File: src/rtl/bg_pkg.sv
// Shared types and slot-phase map for the background fetch sequencer family.
package bg_pkg;

  typedef enum logic {
    IDLE  = 1'b0,
    FETCH = 1'b1
  } bgState_e;

  // Slot phases at which each memory pipeline event occurs
  localparam int PH_CHAR_ADDR = 0;
  localparam int PH_CHAR_DATA = 1;
  localparam int PH_PAL_ADDR  = 1;
  localparam int PH_TLO_ADDR  = 2;
  localparam int PH_PAL_DATA  = 3;
  localparam int PH_TLO_DATA  = 3;
  localparam int PH_THI_ADDR  = 4;
  localparam int PH_THI_DATA  = 5;

endpackage

File: src/rtl/bg_slot_counter.sv
// Phase/slot counters for one line fetch: phase wraps at SLOT_CYCLES, slot steps on wrap.
// Counters freeze on the final phase of the last slot so tile_col holds through IDLE.
module bg_slot_counter #(
  parameter int SLOT_CYCLES = 12,
  parameter int PHASE_W     = 4,
  parameter int SLOT_W      = 6
) (
  input  logic              clk,
  input  logic              reset,
  input  logic              clear,
  input  logic              advance,
  input  logic [SLOT_W-1:0] lastSlotIdx,
  output logic [PHASE_W-1:0] phase,
  output logic [SLOT_W-1:0] slot,
  output logic              lastCycle
);

  logic phaseWrap;

  assign phaseWrap = (phase == PHASE_W'(SLOT_CYCLES - 1));
  assign lastCycle = phaseWrap && (slot == lastSlotIdx);

  always_ff @(posedge clk) begin
    if (reset) begin
      phase <= '0;
      slot  <= '0;
    end else if (clear) begin
      phase <= '0;
      slot  <= '0;
    end else if (advance && !lastCycle) begin
      if (phaseWrap) begin
        phase <= '0;
        slot  <= slot + SLOT_W'(1);
      end else begin
        phase <= phase + PHASE_W'(1);
      end
    end
  end

endmodule

File: src/rtl/bg_fetch_sequencer.sv
// Per-scanline background fetch sequencer: phase strobes decoded from registered state, line_done one cycle after last slot.
// Optional BG_FETCH_MEM_READY_EN: an address strobe with mem_ready low stalls phase/slot and masks latches/pixels.
module bg_fetch_sequencer
  import bg_pkg::*;
#(
  parameter int TILES_PER_LINE = 40,
  parameter int SLOT_CYCLES    = 12,
  parameter int PAN_W          = 4,
  parameter int COL_W          = 6,
  parameter int PIX_FIRST      = 4,
  parameter int PIX_LAST       = 11
) (
  input  logic             clk,
  input  logic             reset,
  input  logic             line_start,
  input  logic [PAN_W-1:0] pan_offset,
  input  logic [COL_W-1:0] scroll_col,
  input  logic             mem_ready,
  output logic             char_addr_strobe,
  output logic             char_data_latch,
  output logic             pal_addr_strobe,
  output logic             tile_lo_addr_strobe,
  output logic             pal_data_latch,
  output logic             tile_lo_data_latch,
  output logic             tile_hi_addr_strobe,
  output logic             tile_hi_data_latch,
  output logic             pixel_valid,
  output logic [COL_W-1:0] tile_col,
  output logic             busy,
  output logic             line_done
);

  localparam int PHASE_W = (SLOT_CYCLES > 1) ? $clog2(SLOT_CYCLES) : 1;
  localparam int SLOT_W  = $clog2(TILES_PER_LINE + 2);

  bgState_e state, stateNext;
  logic [PAN_W-1:0]   panLat;
  logic [COL_W-1:0]   scrollLat;
  logic [PHASE_W-1:0] phase;
  logic [SLOT_W-1:0]  slot;
  logic [SLOT_W-1:0]  lastSlotIdx;
  logic lastCycle;
  logic fetching;
  logic advance;
  logic stall;
  logic anyAddrStrobe;
  logic lineDoneReg;
  logic lineDoneNext;
  logic charAddr, charData, palAddr, tloAddr, palData, tloData, thiAddr, thiData, pixWin;

  assign fetching = (state == FETCH);
  assign advance  = fetching && !stall;

  // A nonzero fine pan exposes one extra partial tile, so fetch one more slot
  assign lastSlotIdx = (panLat != '0) ? SLOT_W'(TILES_PER_LINE) : SLOT_W'(TILES_PER_LINE - 1);

  bg_slot_counter #(
    .SLOT_CYCLES(SLOT_CYCLES),
    .PHASE_W    (PHASE_W),
    .SLOT_W     (SLOT_W)
  ) uSlotCounter (
    .clk        (clk),
    .reset      (reset),
    .clear      (line_start),
    .advance    (advance),
    .lastSlotIdx(lastSlotIdx),
    .phase      (phase),
    .slot       (slot),
    .lastCycle  (lastCycle)
  );

  always_ff @(posedge clk) begin
    if (reset) begin
      state       <= IDLE;
      lineDoneReg <= 1'b0;
      panLat      <= '0;
      scrollLat   <= '0;
    end else begin
      state       <= stateNext;
      lineDoneReg <= lineDoneNext;
      if (line_start) begin
        panLat    <= pan_offset;
        scrollLat <= scroll_col;
      end
    end
  end

  always_comb begin
    stateNext    = state;
    lineDoneNext = 1'b0;
    case (state)
      IDLE: begin
        if (line_start) stateNext = FETCH;
      end
      FETCH: begin
        // A restart abandons the current line without signalling completion
        if (line_start) begin
          stateNext = FETCH;
        end else if (advance && lastCycle) begin
          stateNext    = IDLE;
          lineDoneNext = 1'b1;
        end
      end
      default: stateNext = IDLE;
    endcase
  end

  always_comb begin
    charAddr = fetching && (phase == PHASE_W'(PH_CHAR_ADDR));
    charData = fetching && (phase == PHASE_W'(PH_CHAR_DATA));
    palAddr  = fetching && (phase == PHASE_W'(PH_PAL_ADDR));
    tloAddr  = fetching && (phase == PHASE_W'(PH_TLO_ADDR));
    palData  = fetching && (phase == PHASE_W'(PH_PAL_DATA));
    tloData  = fetching && (phase == PHASE_W'(PH_TLO_DATA));
    thiAddr  = fetching && (phase == PHASE_W'(PH_THI_ADDR));
    thiData  = fetching && (phase == PHASE_W'(PH_THI_DATA));
    pixWin   = fetching && (phase >= PHASE_W'(PIX_FIRST)) && (phase <= PHASE_W'(PIX_LAST));
  end

  assign anyAddrStrobe = charAddr || palAddr || tloAddr || thiAddr;

`ifdef BG_FETCH_MEM_READY_EN
  assign stall = anyAddrStrobe && !mem_ready;
`else
  logic unusedMemReady;
  assign unusedMemReady = mem_ready ^ anyAddrStrobe;
  assign stall = 1'b0;
`endif

  // Address strobes stay up through a stall; data/pixel events must not repeat
  assign char_addr_strobe    = charAddr;
  assign pal_addr_strobe     = palAddr;
  assign tile_lo_addr_strobe = tloAddr;
  assign tile_hi_addr_strobe = thiAddr;
  assign char_data_latch     = charData && !stall;
  assign pal_data_latch      = palData && !stall;
  assign tile_lo_data_latch  = tloData && !stall;
  assign tile_hi_data_latch  = thiData && !stall;
  assign pixel_valid         = pixWin && !stall;

  assign tile_col  = scrollLat + COL_W'(slot);
  assign busy      = fetching;
  assign line_done = lineDoneReg;

endmodule

File: config.mk
export PLATFORM = ihp-sg13g2
export DESIGN_NAME = bg_fetch_sequencer
export DESIGN_NICKNAME = d
export VERILOG_FILES = /design/src/rtl/bg_pkg.sv /design/src/rtl/bg_slot_counter.sv /design/src/rtl/bg_fetch_sequencer.sv
export SDC_FILE = /design/constraint.sdc
export NUM_CORES = 1
export LEC_CHECK = 0
export BUFFER_PORTS_ARGS = -buffer_cell sg13g2_buf_2
export CELL_PAD_IN_SITES_DETAIL_PLACEMENT = 0
export CELL_PAD_IN_SITES_GLOBAL_PLACEMENT = 1
export CORE_MARGIN = 24
export CORE_UTILIZATION = 39
export DETAILED_ROUTE_END_ITERATION = 10
export PLACE_DENSITY = 0.86
export SYNTH_ARGS = -nofsm -noshare
export SYNTH_HDL_FRONTEND = slang
export SYNTH_SLANG_ARGS = --single-unit
File: constraint.sdc
create_clock -name clk -period 1.5 [get_ports clk]
set_clock_uncertainty 0.2 [all_clocks]
set_input_delay 0.45 -clock clk [delete_from_list [all_inputs] [get_ports clk]]
set_output_delay 0.45 -clock clk [all_outputs]
set_load 0.01 [all_outputs]
File: ihp-sg13g2_excerpts/config.mk
# Excerpt of ihp-sg13g2/config.mk
# The design's config.mk overrides what is set with ?=.
export DONT_USE_CELLS += \
sg13g2_lgcp_1 \
sg13g2_sighold \
sg13g2_slgcp_1 \
sg13g2_dfrbp_2
export IO_PLACER_V ?= Metal2
export IO_PLACER_H ?= Metal3
export MIN_ROUTING_LAYER    ?= Metal2
export MAX_ROUTING_LAYER    ?= Metal5
File: ihp-sg13g2_excerpts/tech.lef
# Excerpt of ihp-sg13g2/lef/sg13g2_tech.lef
LAYER Metal1
  TYPE ROUTING ;
  DIRECTION HORIZONTAL ;
  PITCH 0.42 ;
  WIDTH 0.16 ;
END Metal1
LAYER Metal2
  TYPE ROUTING ;
  DIRECTION VERTICAL ;
  PITCH 0.48 ;
  WIDTH 0.20 ;
END Metal2
LAYER Metal3
  TYPE ROUTING ;
  DIRECTION HORIZONTAL ;
  PITCH 0.42 ;
  WIDTH 0.20 ;
END Metal3
LAYER Metal4
  TYPE ROUTING ;
  DIRECTION VERTICAL ;
  PITCH 0.48 ;
  WIDTH 0.20 ;
END Metal4
LAYER Metal5
  TYPE ROUTING ;
  DIRECTION HORIZONTAL ;
  PITCH 0.42 ;
  WIDTH 0.20 ;
END Metal5
# Excerpt of ihp-sg13g2/lef/sg13g2_stdcell.lef
SITE CoreSite
  CLASS CORE ;
  SIZE 0.48 BY 3.78 ;
END CoreSite
File: ihp-sg13g2_excerpts/setRC.tcl
# Excerpt of ihp-sg13g2/setRC.tcl
# kohm/um and pF/um, for estimates until the routed wires are extracted.
set_layer_rc -layer Metal2 -resistance 2.53519E-03 -capacitance 1.69121E-04
set_layer_rc -layer Metal3 -resistance 1.54329E-03 -capacitance 1.82832E-04
set_layer_rc -layer Metal4 -resistance 6.31424E-04 -capacitance 1.66454E-04
set_layer_rc -layer Metal5 -resistance 6.84051E-04 -capacitance 8.57431E-05
set_wire_rc -signal -resistance 2.07259E-03 -capacitance 1.73072E-04
set_wire_rc -clock -resistance 2.48603E-03 -capacitance 1.44812E-04
File: ihp-sg13g2_excerpts/cells.lib
/* Parts of the Liberty data used for synthesis and timing (excerpt, values as in the source).
   Cells: for some kinds of gate, the type with the most total area after synthesis of the first
   run. It also covers part of the worst setup path after layout of the first run. Some of that
   path's arcs have their delay table, with only the index points near the path's slews and loads.
   Where several tables fit an arc's edges, the slowest sets its delay; tables that set no delay on
   this path are left out. Everything else is left out. */
/* ihp-sg13g2/lib/sg13g2_stdcell_typ_1p20V_25C.lib */
library (sg13g2_stdcell_typ_1p20V_25C) {
  delay_model : table_lookup;
  capacitive_load_unit (1,pf);
  leakage_power_unit : "1pW";
  time_unit : "1ns";
  voltage_unit : "1V";
  input_threshold_pct_fall : 50;
  input_threshold_pct_rise : 50;
  nom_temperature : 25;
  nom_voltage : 1.2;
  output_threshold_pct_fall : 50;
  output_threshold_pct_rise : 50;
  slew_lower_threshold_pct_fall : 20;
  slew_lower_threshold_pct_rise : 20;
  slew_upper_threshold_pct_fall : 80;
  slew_upper_threshold_pct_rise : 80;
  operating_conditions (sg13g2_stdcell_typ_1p20V_25C) {
    process : 1;
    temperature : 25;
    voltage : 1.2;
  }
  lu_table_template (TIMING_DELAY_7x7ds1) {
    variable_1 : input_net_transition;
    variable_2 : total_output_net_capacitance;
  }
  cell (sg13g2_a21oi_1) {
    area : 9.072;
    cell_leakage_power : 114.477;
    pin (Y) {
      direction : "output";
      function : "!((A1*A2)+B1)";
    }
    pin (A1) {
      direction : "input";
      capacitance : 0.00301392;
      rise_capacitance : 0.00298592;
      fall_capacitance : 0.00304192;
    }
    pin (A2) {
      direction : "input";
      capacitance : 0.00304949;
      rise_capacitance : 0.00309582;
      fall_capacitance : 0.00300316;
    }
    pin (B1) {
      direction : "input";
      capacitance : 0.00287829;
      rise_capacitance : 0.0029488;
      fall_capacitance : 0.00280779;
    }
  }
  cell (sg13g2_a221oi_1) {
    area : 14.5152;
    pin (Y) {
      direction : "output";
      function : "!((A1*A2)+(B1*B2)+C1)";
      timing () {
        related_pin : "C1";
        timing_sense : negative_unate;
        timing_type : combinational;
        when : "(!A1 * !A2 * B1 * !B2)";
        cell_fall (TIMING_DELAY_7x7ds1) {
          index_1 ("0.0186, 0.0966, 0.174, 0.3294");
          index_2 ("0.001, 0.0234, 0.039");
          values ( \
            "0.0251661, 0.0766591, 0.111326", \
            "0.0502462, 0.123242, 0.160686", \
            "0.0637931, 0.158347, 0.202122", \
            "0.0815354, 0.211204, 0.267073" \
          );
        }
      }
    }
    pin (A1) {
      direction : "input";
      capacitance : 0.00296655;
      rise_capacitance : 0.00294125;
      fall_capacitance : 0.00299185;
    }
    pin (A2) {
      direction : "input";
      capacitance : 0.00300247;
      rise_capacitance : 0.00305076;
      fall_capacitance : 0.00295419;
    }
    pin (B1) {
      direction : "input";
      capacitance : 0.00292453;
      rise_capacitance : 0.00291621;
      fall_capacitance : 0.00293285;
    }
    pin (B2) {
      direction : "input";
      capacitance : 0.00302059;
      rise_capacitance : 0.00308525;
      fall_capacitance : 0.00295594;
    }
    pin (C1) {
      direction : "input";
      capacitance : 0.0028559;
      rise_capacitance : 0.00293337;
      fall_capacitance : 0.00277843;
    }
  }
  cell (sg13g2_buf_2) {
    area : 9.072;
    pin (X) {
      direction : "output";
      function : "A";
      timing () {
        related_pin : "A";
        timing_sense : positive_unate;
        timing_type : combinational;
        cell_rise (TIMING_DELAY_7x7ds1) {
          index_1 ("0.0186, 0.0966");
          index_2 ("0.001, 0.0468");
          values ( \
            "0.0560683, 0.126202", \
            "0.0935084, 0.164723" \
          );
        }
      }
    }
    pin (A) {
      direction : "input";
      capacitance : 0.00261926;
      rise_capacitance : 0.002663;
      fall_capacitance : 0.00257552;
    }
  }
  cell (sg13g2_dfrbpq_1) {
    area : 48.9888;
    cell_leakage_power : 510.516;
    pin (Q) {
      direction : "output";
      function : "IQ";
    }
    pin (CLK) {
      direction : "input";
      capacitance : 0.00276968;
      rise_capacitance : 0.00296935;
      fall_capacitance : 0.00253673;
    }
    pin (D) {
      direction : "input";
      capacitance : 0.00141962;
      rise_capacitance : 0.00140953;
      fall_capacitance : 0.00142972;
    }
    pin (RESET_B) {
      direction : "input";
      capacitance : 0.00508666;
      rise_capacitance : 0.00509659;
      fall_capacitance : 0.00507838;
    }
    ff (IQ,IQN) {
      clear : "RESET_B'";
      clocked_on : "CLK";
      next_state : "D";
    }
  }
  cell (sg13g2_dfrbpq_2) {
    area : 50.8032;
    pin (Q) {
      direction : "output";
      function : "IQ";
      timing () {
        related_pin : "CLK";
        timing_sense : non_unate;
        timing_type : rising_edge;
        cell_fall (TIMING_DELAY_7x7ds1) {
          index_1 ("0.0186, 0.0966");
          index_2 ("0.001, 0.0468");
          values ( \
            "0.166796, 0.229169", \
            "0.204373, 0.266674" \
          );
        }
      }
    }
    pin (CLK) {
      direction : "input";
      capacitance : 0.00277906;
      rise_capacitance : 0.00297907;
      fall_capacitance : 0.00254571;
    }
    pin (D) {
      direction : "input";
      capacitance : 0.00142328;
      rise_capacitance : 0.00141333;
      fall_capacitance : 0.00143324;
    }
    pin (RESET_B) {
      direction : "input";
      capacitance : 0.00513072;
      rise_capacitance : 0.00514108;
      fall_capacitance : 0.00512209;
    }
    ff (IQ,IQN) {
      clear : "RESET_B'";
      clocked_on : "CLK";
      next_state : "D";
    }
  }
  cell (sg13g2_nand2_1) {
    area : 7.2576;
    cell_leakage_power : 81.2456;
    pin (Y) {
      direction : "output";
      function : "!(A*B)";
    }
    pin (A) {
      direction : "input";
      capacitance : 0.00288593;
      rise_capacitance : 0.00292764;
      fall_capacitance : 0.00284422;
    }
    pin (B) {
      direction : "input";
      capacitance : 0.00297812;
      rise_capacitance : 0.00309603;
      fall_capacitance : 0.0028602;
    }
  }
  cell (sg13g2_nor4_2) {
    area : 21.7728;
    pin (Y) {
      direction : "output";
      function : "!(A+B+C+D)";
      timing () {
        related_pin : "C";
        timing_sense : negative_unate;
        timing_type : combinational;
        cell_rise (TIMING_DELAY_7x7ds1) {
          index_1 ("0.0186, 0.0966");
          index_2 ("0.001, 0.0468");
          values ( \
            "0.0914896, 0.366506", \
            "0.115165, 0.392629" \
          );
        }
      }
    }
    pin (A) {
      direction : "input";
      capacitance : 0.00575888;
      rise_capacitance : 0.00569235;
      fall_capacitance : 0.0058254;
    }
    pin (B) {
      direction : "input";
      capacitance : 0.00571716;
      rise_capacitance : 0.00569981;
      fall_capacitance : 0.0057345;
    }
    pin (C) {
      direction : "input";
      capacitance : 0.00567206;
      rise_capacitance : 0.00570015;
      fall_capacitance : 0.00564397;
    }
    pin (D) {
      direction : "input";
      capacitance : 0.00553397;
      rise_capacitance : 0.00571868;
      fall_capacitance : 0.00534926;
    }
  }
  cell (sg13g2_xnor2_1) {
    area : 14.5152;
    cell_leakage_power : 194.767;
    pin (Y) {
      direction : "output";
      function : "!(A^B)";
      timing () {
        related_pin : "A";
        timing_sense : positive_unate;
        timing_type : combinational;
        when : "B";
        cell_rise (TIMING_DELAY_7x7ds1) {
          index_1 ("0.0186, 0.0966");
          index_2 ("0.001, 0.0234, 0.039");
          values ( \
            "0.0729248, 0.140903, 0.184162", \
            "0.10391, 0.172873, 0.216345" \
          );
        }
      }
    }
    pin (A) {
      direction : "input";
      capacitance : 0.00562179;
      rise_capacitance : 0.00565498;
      fall_capacitance : 0.0055886;
    }
    pin (B) {
      direction : "input";
      capacitance : 0.00508831;
      rise_capacitance : 0.00510961;
      fall_capacitance : 0.00506701;
    }
  }
}
### Yosys cells after proc, flatten, opt, wreduce, memory -nomap -nowiden

Cells that the tools add are included.

* bits in registers: 22
* bits of input ports: 14
* output and inout bits: 17
* word-level logic and storage cells: 43

* add/sub/neg operators: 3
* magnitude comparators: 2
* eq/ne operators: 7
* mux-type cells: 7
* bitwise logic cells: 1
* reduce and logical (&&, ||, !) cells: 17

Operator list (count)
* $logic_and 1x1->1: 11
* $eq 4x2->1 const B: 2
* $eq 4x3->1 const B: 2
* $mux 4: 2
* $add 6x1->6 const B: 1
* $add 6x6->6: 1
* $eq 6x6->1: 1
* $add 4x1->4 const B: 1
* $eq 4x1->1 const B: 1
* $eq 4x4->1 const B: 1
* $ge 4x3->1 const B: 1
* $le 4x4->1 const B: 1
* $logic_not 4->1: 1
* $mux 1: 4
* $reduce_bool 4->1: 1
* $reduce_or 3->1: 1
* $pmux 1 s2: 1
* $reduce_and 2->1: 1
* $reduce_or 2->1: 1
* $logic_not 1->1: 1
* $not 1->1: 1

### Logic depth before layout (Yosys ltp)

Gate-level depths: netlist of the first run.

* depth after elaboration: 8
* mapped depth: 7
* mapped depth without buffers: 5

### Cells and area by module

From an unflattened synthesis of the first run, not the netlist that was laid out.

* cell total of the unflattened synthesis: 172
* area total of the unflattened synthesis: 2556.5 um^2

By module, submodules not included
* bg_fetch_sequencer: instances 1, cells each 101, area each 1420.6 um^2, seq. area each 587.9 um^2
* bg_slot_counter: instances 1, cells each 71, area each 1135.8 um^2, seq. area each 489.9 um^2

### Least setup slack after synthesis of the first run

OpenSTA, ideal clock, no wires.

* kind: register -> output
* start: register uSlotCounter.slot[0]
* end: output tile_col[5]
* arrival: 0.870 ns
* required time: 0.850 ns
* setup slack: -0.020 ns
* stages on the path, launching flop included: 6
* buffers on the path: 0
* cells stage by stage: dfrbpq_1 > a22oi_1 > a221oi_1 > nor4_1 > o21ai_1 > xnor2_1

* cells in the longest elaborated chain, start to end: 1

Ends and longest elaborated chain
* from (decl): line bg_slot_counter.sv:14 `output logic [SLOT_W-1:0] slot,`
* from (signal assigned): line bg_slot_counter.sv:33 `slot <= slot + SLOT_W'(1);`
* $add 6x6->6: line bg_fetch_sequencer.sv:141 `assign tile_col = scrollLat + COL_W'(slot);`
* to (decl): line bg_fetch_sequencer.sv:28 `output logic [COL_W-1:0] tile_col,`

No other way between the ends.

### Worst setup path after layout of the first run

* start: register scrollLat[1]
* end: output tile_col[4]

* cells in the longest elaborated chain, start to end: 1

Ends and longest elaborated chain
* from (decl): line bg_fetch_sequencer.sv:38 `logic [COL_W-1:0] scrollLat;`
* from (signal assigned): line bg_fetch_sequencer.sv:83 `scrollLat <= scroll_col;`
* $add 6x6->6: line bg_fetch_sequencer.sv:141

No other way between the ends.

### Cells and area after synthesis of the first run, for the excerpt's cell types

Instances and area
* dfrbpq_1: count 22, area 1077.8 um^2
* nand2_1: count 29, area 210.5 um^2
* a21oi_1: count 16, area 145.2 um^2
* xnor2_1: count 9, area 130.6 um^2
* a221oi_1: count 2, area 29.0 um^2
* nor4_2: count 1, area 21.8 um^2
* other types (30): count 86, area 948.9 um^2
* total: count 165, area 2563.7 um^2

### Slew, load and delay along the final worst setup path of the first run

Loads are pin plus wire capacitance. Wire resistance can move a delay away from a plain table lookup.

* kind: register -> output
* clock arrival at the launching flip-flop: 0.1912 ns

Arc by arc
* dfrbpq_2: timing arc CLK->Q, transitions rise->fall, wire delay to the input 0.0000 ns, slew at the input 0.0439 ns, load 0.0136 pF, cell delay 0.1960 ns
* a22oi_1: timing arc B1->Y, transitions fall->rise, wire delay to the input 0.0002 ns, slew at the input 0.0339 ns, load 0.0119 pF, cell delay 0.1280 ns
* a221oi_1: timing arc C1->Y, transitions rise->fall, wire delay to the input 0.0001 ns, slew at the input 0.1344 ns, load 0.0078 pF, cell delay 0.0822 ns
* nor4_2: timing arc C->Y, transitions fall->rise, wire delay to the input 0.0001 ns, slew at the input 0.0957 ns, load 0.0082 pF, cell delay 0.1582 ns
* buf_1: timing arc A->X, transitions rise->rise, wire delay to the input 0.0001 ns, slew at the input 0.1334 ns, load 0.0067 pF, cell delay 0.1098 ns
* xnor2_1: timing arc A->Y, transitions rise->rise, wire delay to the input 0.0001 ns, slew at the input 0.0399 ns, load 0.0031 pF, cell delay 0.0878 ns
* buf_2: timing arc A->X, transitions rise->rise, wire delay to the input 0.0000 ns, slew at the input 0.0644 ns, load 0.0126 pF, cell delay 0.0959 ns

* arrival: 1.0498 ns
* required time: 0.8500 ns
* setup slack: -0.1998 ns

==> results of run 1 <==
[placed cells by master (no fill, tap or decap), drive strengths merged, types with 2 or more instances in the layout]
| master | instances |
|---|---|
| nand2b | 3 |
| or3 | 3 |
| nand2 | 30 |
| a21oi | 17 |
| nor4 | 5 |
| inv | 11 |
| or4 | 3 |
| nand3 | 4 |
| tiehi | 22 |
| mux2 | 4 |
| buf | 66 |
| o21ai | 5 |
| dfrbpq | 22 |
| or2 | 2 |
| xor2 | 5 |
| nor3 | 6 |
| a221oi | 2 |
| nor2 | 16 |
| xnor2 | 9 |
| and2 | 2 |
[power by group through the flow]
stage                     sequential (uW)  combinational, uW  clock, uW
after floorplan                       827               54.3          0
after global placement                828               84.5          0
after detailed placement              828               85.4          0
after CTS                             819               87.3        272
after global routing                  822                101        297
final                                 822               88.3        264
[synth_stat cells]
| cell type | n | area share [%] |
|---|---|---|
| nand2_1 | 29 | 8.2 |
| dfrbpq_1 | 22 | 42 |
| a21oi_1 | 16 | 5.7 |
| nor2_1 | 16 | 4.5 |
| xnor2_1 | 9 | 5.1 |
| inv_1 | 7 | 1.5 |
| buf_1 | 6 | 1.7 |
| o21ai_1 | 5 | 1.8 |
| xor2_1 | 5 | 2.8 |
| buf_8 | 4 | 3.7 |
| mux2_1 | 4 | 2.8 |
| nand3_1 | 4 | 1.4 |
| nor3_1 | 4 | 1.4 |
| nor4_1 | 4 | 1.7 |
| or4_1 | 3 | 1.7 |
| a221oi_1 | 2 | 1.1 |
| and2_1 | 2 | 0.71 |
| nand2b_1 | 2 | 0.71 |
| nor3_2 | 2 | 1.3 |
| or2_1 | 2 | 0.71 |
| or3_1 | 2 | 0.99 |
| a21o_1 | 1 | 0.50 |
| a21oi_2 | 1 | 0.57 |
| a22oi_1 | 1 | 0.42 |
| and3_1 | 1 | 0.50 |
| buf_16 | 1 | 1.8 |
| inv_2 | 1 | 0.28 |
| inv_4 | 1 | 0.42 |
| nand2_2 | 1 | 0.42 |
| nand2b_2 | 1 | 0.57 |
| nand3b_1 | 1 | 0.50 |
| nand4_1 | 1 | 0.42 |
| nor2b_1 | 1 | 0.35 |
| nor4_2 | 1 | 0.85 |
| or3_2 | 1 | 0.57 |
| tiehi | 1 | 0.28 |
[through the flow]
stage | cell area [um^2] | power [uW]
finish | 3220 | 1170
global route | 3220 | 1220
global placement | 3010 | 913
detailed placement | 3010 | 914
floorplan | 2730 | 882
CTS | 3130 | 1180
[sequential cells by signal, summed over array words and instances (netlist names)]
name,count
scrollLat,6
uSlotCounter.phase,4
busy,1
line_done,1
panLat,4
uSlotCounter.slot,6
[layer usage]
layer | up-vias | wire (um) | GRT usage (%)
Metal5 | - | 0 | 0
Metal4 | 0 | 48 | 0
Metal3 | 12 | 2020 | 6.41
Metal2 | 510 | 2640 | 10.1
Metal1 | 698 | - | -
[timing repair]
item | 4_1_cts | 5_1_grt
gates resized for setup | 7 | 14
setup buffers | 3 | 4
pin swaps | 5 | 6
setup endpoints to repair | 10 | 14
[final cells by class]
| type | count | area [um^2] | area share, % |
|---|---|---|---|
| Tie cell | 22 | 160 | 4.97 |
| Timing Repair Buffer | 61 | 524 | 16.3 |
| Multi-Input combinational cell | 122 | 1300 | 40.3 |
| Clock inverter | 2 | 10.9 | 0.339 |
| Clock buffer | 5 | 72.6 | 2.26 |
| Sequential cell | 22 | 1100 | 34.1 |
| Inverter | 9 | 56.2 | 1.75 |
[final timing paths]
check                               startpoint                           endpoint  slack [ns]  cells after the start
max                  scrollLat[1]$_SDFFE_PP0P_                        tile_col[4]       -0.20                      6
max reg2reg  uSlotCounter.slot[2]$_SDFFE_PP0P_  uSlotCounter.slot[0]$_SDFFE_PP0P_        0.14                      7
min reg2reg             panLat[1]$_SDFFE_PP0P_             panLat[1]$_SDFFE_PP0P_        0.11                      2
min                     panLat[1]$_SDFFE_PP0P_             panLat[1]$_SDFFE_PP0P_        0.11                      2
[worst reg2reg max path, stage delays in order, from the launching register on]
cell and delay [ns]:
dfrbpq_2 0.21, buf_1 0.11, nand3_1 0.13, or3_1 0.16, a21oi_2 0.14, buf_8 0.13
nor4_2 0.04, mux2_1 0.13
[logic make-up (layout without fill, tap and decap cells)]
kind of cell	Yosys count	count (layout)	share of synthesized area [%]
buffers and inverters	20	77	9.34
AOI/OAI and AO/OA	26	26	10.0
other	1	22	0.283
and+or+nand+nor	78	78	27.5
DFF	22	22	42.0
xor gates and xnor gates	14	14	7.93
muxes	4	4	2.83
==> run summary, run 1 <==
status: finished, violations left
failing checks: negative setup slack
Reg clk slew, reported paths: 0.05 ns
ANT cells: 0
fin util: 52.7%
Pwr Density: 365 nW/um^2
Switch Pwr: 195 uW
Clock Sinks: 22
CP endpoint kind: output port
Worst path top cell family by delay: compound AO/OA/AOI/OAI gates
worst-skew pair later-pin latency: 0.19 ns
sequential share of the synthesized area: 42.0%
Final setup viols: 4
DP HPWL: 3690 um
Clock power frac: 22.5%
Crit Path Max Fanout: 3
worst min-delay path class: reg2reg
Remaining Overflow, GRT: 0
slowest stage cell, crit path: dfrbpq_2
PnR worst setup slack: -0.200 ns
DRT iter0 DRCs: 66
antenna violations before repair: 0
worst path buffer plus inverter count: 2
CP startpoint kind: register
WL per Instance: 19.4 um
Die Ht: 129 um
Max-Cap Viols: 0
Post-Layout Cell Count: 243
mapped cell area: 2560 um^2
Slew Limit Fails: 0
FMAX: 588 MHz
total global-route track usage: 4.02%
max-fanout violation count: 0
clock tree buffer depth: 2
final period utilization: 113%
Distinct cells, synth: 36
maximum vdd drop: 4.32 mV
P_leak: 0.192 uW
share of layout cells above drive strength 1: 28.4%
dpl ws: -0.0205 ns
Slowest Stage Delay on Critical Path: 0.20 ns
Pre-Repair DR Iteration Count: 4
Req. time, crit path: 0.85 ns
number of core rows: 20
Comb power frac: 7.5%
TritonCTS clock tree: done
cts bufs inserted: 5
via count: 1,220
sw frac: 16.7%
max_slew headroom: 93.0%
num tapcells: 0
Initial Util: 42.1%
chip width: 129 um
vias in the first global route: 1,261
first-pass GRT wire length: 7340 um
Core ar.: 6100 um^2
Area Overhead vs Synth: 25.4%
Die Area: 16,700 um^2
Port Buffers: 29
Post-Place Cells: 229
Avg Inst Size Synth: 15.5 um^2
Cells after Synth: 165
Final Hold Viols: 0
Routed Antenna Nets: 0
H-tree level count: 2
DR vias/cell: 5.02
largest net degree at the start of global routing: 9
worst slew pin tran: 0.176 ns
Final Wtd Congestion: 0.478
setup TNS: -0.647 ns
Tmin final: 1.70 ns
clock root buffer: buf_4
sequential power share: 70.0%
Ports: 31
Yosys warnings: 1
post-cts hold buffer count: 0
Post-route DRC: 0
Routed WL: 4710 um
crit path kind: reg2out
RSZ-0062 raised after global routing: true
Critical Path AT: 1.05 ns
critical path cell sequence: a22oi_1, a221oi_1, nor4_2, buf_1, xnor2_1, buf_2
Internal Power: 978 uW
number of fill cells: 373
Yosys reg bits: 22
count of nets after finishing: 257
WHS: 0.109 ns
No activity file was read; power rests on OpenSTA's default activity.
==> run 2, diff against run 1 <==
--- a/config.mk
+++ b/config.mk
@@ -11,7 +11,9 @@
 export CORE_MARGIN = 24
 export CORE_UTILIZATION = 39
 export DETAILED_ROUTE_END_ITERATION = 10
+export GPL_TIMING_DRIVEN = 0
 export PLACE_DENSITY = 0.86
+export SKIP_CTS_REPAIR_TIMING = 1
 export SYNTH_ARGS = -nofsm -noshare
 export SYNTH_HDL_FRONTEND = slang
 export SYNTH_SLANG_ARGS = --single-unit
==> run 2 against run 1 <==
Effect of this change:
- the run still ends with negative setup slack unresolved
- sequential share of layout area decreased by 1.7 points
- combinational power rose by 16%
- sequential cell count unchanged
- first-iteration DRC count fell by 38%
- sequential power hardly changed
- total power grew 1.0%
- cell count unchanged
- non-clock buffer count is the same
- critical path depth unchanged
- largest power group unchanged
==> run summary, run 2 (synthesis results as in run 1) <==
status: finished, violations left
failing checks: negative setup slack
DP HPWL: 3700 um
crit path kind: reg2out
Final setup viols: 9
maximum vdd drop: 2.85 mV
largest net degree at the start of global routing: 9
antenna violations before repair: 0
final period utilization: 119%
Comb power frac: 8.6%
Die Ht: 129 um
WL per Instance: 20.2 um
Slew Limit Fails: 0
cts bufs inserted: 5
Post-Place Cells: 224
worst reg2reg path endpoint: uSlotCounter.phase[2]$_SDFFE_PP0P_
CP startpoint kind: register
DR vias/cell: 5.11
Reg clk slew, reported paths: 0.05 ns
largest registers: scrollLat (6), uSlotCounter.slot (6)
Worst path top cell family by delay: compound AO/OA/AOI/OAI gates
RSZ-0062 raised after global routing: true
worst reg-to-reg setup slack: 0.06 ns
clock tree buffer depth: 2
Final Wtd Congestion: 0.487
P_leak: 0.188 uW
Req. time, crit path: 0.85 ns
count of nets after finishing: 257
worst min-delay path class: reg2reg
Routed Antenna Nets: 0
Hold Crit Start: panLat[0]$_SDFFE_PP0P_
worst path buffer plus inverter count: 1
sequential power share: 69.5%
commonest cells after routing, fill and taps aside: buf_2 (29), nand2_1 (26), buf_1 (24)
Port Buffers: 29
Slowest Stage Delay on Critical Path: 0.27 ns
clock root buffer: buf_4
FMAX: 561 MHz
chip width: 129 um
vias in the first global route: 1,207
WHS Endpoint: panLat[0]$_SDFFE_PP0P_
Critical Path AT: 1.13 ns
r2r startpoint: uSlotCounter.phase[3]$_SDFFE_PP0P_
max-fanout violation count: 0
number of fill cells: 347
Remaining Overflow, GRT: 0
via count: 1,241
PnR worst setup slack: -0.281 ns
first-pass GRT wire length: 7160 um
total global-route track usage: 3.98%
number of core rows: 20
Die Area: 16,700 um^2
Switch Pwr: 196 uW
Max-Cap Viols: 0
Area Overhead vs Synth: 31.6%
sw frac: 16.5%
Clock power frac: 21.9%
Pre-Repair DR Iteration Count: 4
Post-Layout Cell Count: 243
Internal Power: 990 uW
TritonCTS clock tree: done
Clock Sinks: 22
max_slew headroom: 92.4%
most common cell after layout, fill and taps aside: buf_2
DRT iter0 DRCs: 41
num tapcells: 0
Hold Path Stages: 2
Routed WL: 4900 um
worst slew pin tran: 0.190 ns
worst-skew pair later-pin latency: 0.19 ns
slowest stage cell, crit path: dfrbpq_1
Ports: 31
Tmin final: 1.78 ns
H-tree level count: 2
Pwr Density: 351 nW/um^2
Crit Path Max Fanout: 6
Post-route DRC: 0
CP endpoint kind: output port
Reg2Reg Depth: 7
share of layout cells above drive strength 1: 29.6%
critical path cell sequence: nand2_1, a221oi_1, nor4_2, o21ai_1, xnor2_1, buf_2
Initial Util: 42.1%
ANT cells: 0
Total Power: 1190 uW
Final Hold Viols: 0
Core ar.: 6100 um^2
[run 2: cell types whose count changed in the layout (fill, tap and decap cells not counted), moves of 2 or more]
cell | previous run | this run
buf_16 | 0 | 2
dfrbpq_2 | 10 | 8
buf_2 | 36 | 29
buf_8 | 1 | 5
dfrbpq_1 | 12 | 14
nand2_1 | 28 | 26
nand2_2 | 2 | 4
[run 2: worst max-delay path by stage]
stage	from	cells after the start	endpoint
2_1_floorplan	uSlotCounter.slot[0]$_SDFFE_PP0P_	5	tile_col[5]
3_3_place_gp	uSlotCounter.slot[0]$_SDFFE_PP0P_	6	tile_col[5]
3_5_place_dp	uSlotCounter.slot[3]$_SDFFE_PP0P_	8	tile_col[5]
4_1_cts	uSlotCounter.slot[3]$_SDFFE_PP0P_	8	tile_col[5]
5_1_grt	uSlotCounter.slot[0]$_SDFFE_PP0P_	6	tile_col[5]
6_report	scrollLat[2]$_SDFFE_PP0P_	6	tile_col[5]
[run 2: layer usage]
layer | vias to the layer above | routed length (um) | track usage [%]
Metal3 | 20 | 2070 | 6.43
Metal5 | - | 0 | 0
Metal1 | 702 | - | -
Metal2 | 519 | 2700 | 9.87
Metal4 | 0 | 132 | 0
[run 2: cell type report]
cell class / count / area, um^2 / share of cell area (%)
repair buffers: 52 / 546 / 16.2
tie cells: 22 / 160 / 4.73
flip-flops and latches: 22 / 1090 / 32.4
plain buffers: 9 / 114 / 3.39
multi-input cells: 122 / 1320 / 39.1
clock buffers: 5 / 72.6 / 2.15
inverters: 9 / 58.1 / 1.72
clock inverters: 2 / 10.9 / 0.323
[run 2: tightest hold or removal path, cell delays in order, from the launching register on]
cell	delay, ns
dfrbpq_1	0.18
nand2_1	0.04
a21oi_1	0.05
[run 2: stage by stage]
stage | setup WS [ns] | setup TNS (ns) | hold slack, ns | cell area, um^2 | util, %
4_1_cts | -0.498 | -4.14 | 0.113 | 3140 | 51.5
3_3_place_gp | -0.137 | -0.199 | 0.0922 | 2990 | 49.0
3_5_place_dp | -0.273 | -1.36 | 0.100 | 3060 | 50.1
5_1_grt | -0.387 | -2.15 | 0.129 | 3370 | 55.3
2_1_floorplan | 0.0371 | 0 | 0.0813 | 2730 | -
6_report | -0.281 | -1.13 | 0.109 | 3370 | 55.3
[run 2: power by group through the flow]
stage                     clock network, uW  registers, uW  logic (uW)
after global routing                    299            823         115
after floorplan                           0            827        54.3
after CTS                               272            820        89.8
final                                   260            823         102
after detailed placement                  0            830        89.5
after global placement                    0            830        85.5
==> run 3, diff against run 2 <==
==> constraint.sdc (replaced) <==
create_clock -name clk -period 1.5 [get_ports clk]
set_clock_uncertainty 0.2 [all_clocks]
set_input_delay 0.45 -clock clk [delete_from_list [all_inputs] [get_ports clk]]
set_output_delay 0.45 -clock clk [all_outputs]
set_load 0.05 [all_outputs]
==> run 3 against run 2 <==
Effect of this change:
- the run still ends with negative setup slack unresolved
- non-clock buffer count up 6
- global-route usage about the same
- critical path depth unchanged
- largest power group unchanged
- clock-buffer cell count up 1
- sequential cell count unchanged
- sequential share of layout area down 2.7 points
- die area unchanged
- combinational power up 36%
- utilization up 5.4 points
- via count up 3.1%
- cell count up 2.9%
- cell area up 9.7%
==> run summary, run 3 (synthesis results as in run 1) <==
share of layout cells above drive strength 1: 33.2%
CP endpoint kind: output port
Routed WL: 4990 um
critical path startpoint: uSlotCounter.slot[0]$_SDFFE_PP0P_
Post-Layout Cell Count: 250
Storage cell area: 1100 um^2
slowest stage cell, crit path: nor4_2
critical path cell sequence: a22oi_1, a221oi_1, nor4_2, o21ai_1, xnor2_1, buf_8
TritonCTS clock tree: done
dpl ws: -0.320 ns
Post-route DRC: 0
Remaining Overflow, GRT: 0
DRT iter0 DRCs: 43
Internal Power: 1010 uW
cts bufs inserted: 5
Slew Limit Fails: 0
Core ar.: 6100 um^2
clock root buffer: buf_4
sequential power share: 67.1%
crit path kind: reg2out
Max-Cap Viols: 0
max-fanout violation count: 0
total global-route track usage: 3.94%
Crit Path Max Fanout: 5
largest registers: scrollLat (6), uSlotCounter.slot (6)
Metal4 wire length: 129 um
FMAX: 549 MHz
WL per Instance: 20.0 um
DP HPWL: 3720 um
vias in the first global route: 1,212
Switch Pwr: 215 uW
r2r startpoint: uSlotCounter.slot[1]$_SDFFE_PP0P_
wl on Metal2: 2950 um
num tapcells: 0
WL Metal3: 1910 um
worst slew pin tran: 0.189 ns
Hold Crit Start: panLat[1]$_SDFFE_PP0P_
maximum vdd drop: 2.95 mV
Initial Util: 42.1%
Final Hold Viols: 0
number of core rows: 20
worst reg-to-reg setup slack: 0.09 ns
worst reg2reg path endpoint: uSlotCounter.slot[1]$_SDFFE_PP0P_
CP startpoint kind: register
commonest cells after routing, fill and taps aside: buf_1 (28), nand2_1 (25), tiehi (22)
Clock power frac: 21.5%
post-route cell area: 3700 um^2
PnR worst setup slack: -0.322 ns
clock tree buffer depth: 2
Final Wtd Congestion: 0.507
largest net degree at the start of global routing: 9
Port Buffers: 29
Clock Sinks: 22
first-pass GRT wire length: 7290 um
WHS Endpoint: panLat[1]$_SDFFE_PP0P_
Ports: 31
failing checks: negative setup slack
final period utilization: 121%
sw frac: 17.5%
via count: 1,280
Final setup viols: 10
Req. time, crit path: 0.85 ns
Pre-Repair DR Iteration Count: 4
RSZ-0062 raised after global routing: true
worst path buffer plus inverter count: 1
Routed Antenna Nets: 0
max_slew headroom: 92.5%
Pwr Density: 331 nW/um^2
DP Area: 3150 um^2
Worst path top cell family by delay: compound AO/OA/AOI/OAI gates
ANT cells: 0
Post-Place Cells: 224
worst min-delay path class: reg2reg
chip width: 129 um
Reg clk slew, reported paths: 0.04 ns
DR vias/cell: 5.12
Die Ht: 129 um
Hold Path Stages: 2
antenna violations before repair: 0
H-tree level count: 2
Area Overhead vs Synth: 44.4%
status: finished, violations left
Tmin final: 1.82 ns
most common cell after layout, fill and taps aside: buf_1
Comb power frac: 11.3%
number of fill cells: 335
count of nets after finishing: 263
footprint of the multi-input gates: 1330 um^2
Die Area: 16,700 um^2
worst-skew pair later-pin latency: 0.19 ns
Reg2Reg Depth: 8
Slowest Stage Delay on Critical Path: 0.22 ns
P_leak: 0.177 uW
Critical Path AT: 1.17 ns
==> run 3: per-stage QoR <==
stage / hold slack [ns] / util (%) / setup TNS, ns / power (uW)
floorplan: 0.0813 / - / -0.415 / 905
global placement: 0.0959 / 50.6 / -0.380 / 937
detailed placement: 0.0961 / 51.6 / -2.17 / 942
CTS: 0.109 / 53.1 / -4.97 / 1210
global route: 0.122 / 60.7 / -1.95 / 1270
finish: 0.107 / 60.7 / -1.14 / 1230
==> run 3: final cells by class <==
type | instances | share of cell area, %
multi-input cells | 122 | 35.9
flip-flops and latches | 22 | 29.7
repair buffers | 60 | 23.3
tie cells | 22 | 4.31
plain buffers | 7 | 2.70
clock buffers | 6 | 2.16
inverters | 9 | 1.67
clock inverters | 2 | 0.294
==> run 3: power by group through the flow <==
stage | Sequential, uW | Combinational (uW) | Clock (uW)
after global routing | 824 | 152 | 293
after global placement | 830 | 107 | 0
final | 823 | 139 | 264
after detailed placement | 831 | 112 | 0
after CTS | 820 | 112 | 273
after floorplan | 831 | 73.3 | 0
==> run 3: worst max path at each step <==
stage	cells past startpoint	endpoint
floorplan	5	tile_col[5]
global placement	6	tile_col[5]
detailed placement	8	tile_col[5]
CTS	8	tile_col[5]
global route	6	tile_col[5]
finish	6	tile_col[5]
==> run 3: layer usage <==
metal / GRT usage (%) / part of all wire [%]
Metal2: 10.5 / 59
Metal3: 5.86 / 38
Metal4: 0 / 2.6
Metal5: 0 / 0
==> run 3: worst min-delay path: stages, from the launching register on <==
cell and delay [ns]:
dfrbpq_1 0.18, nand2_1 0.04, a21oi_1 0.05
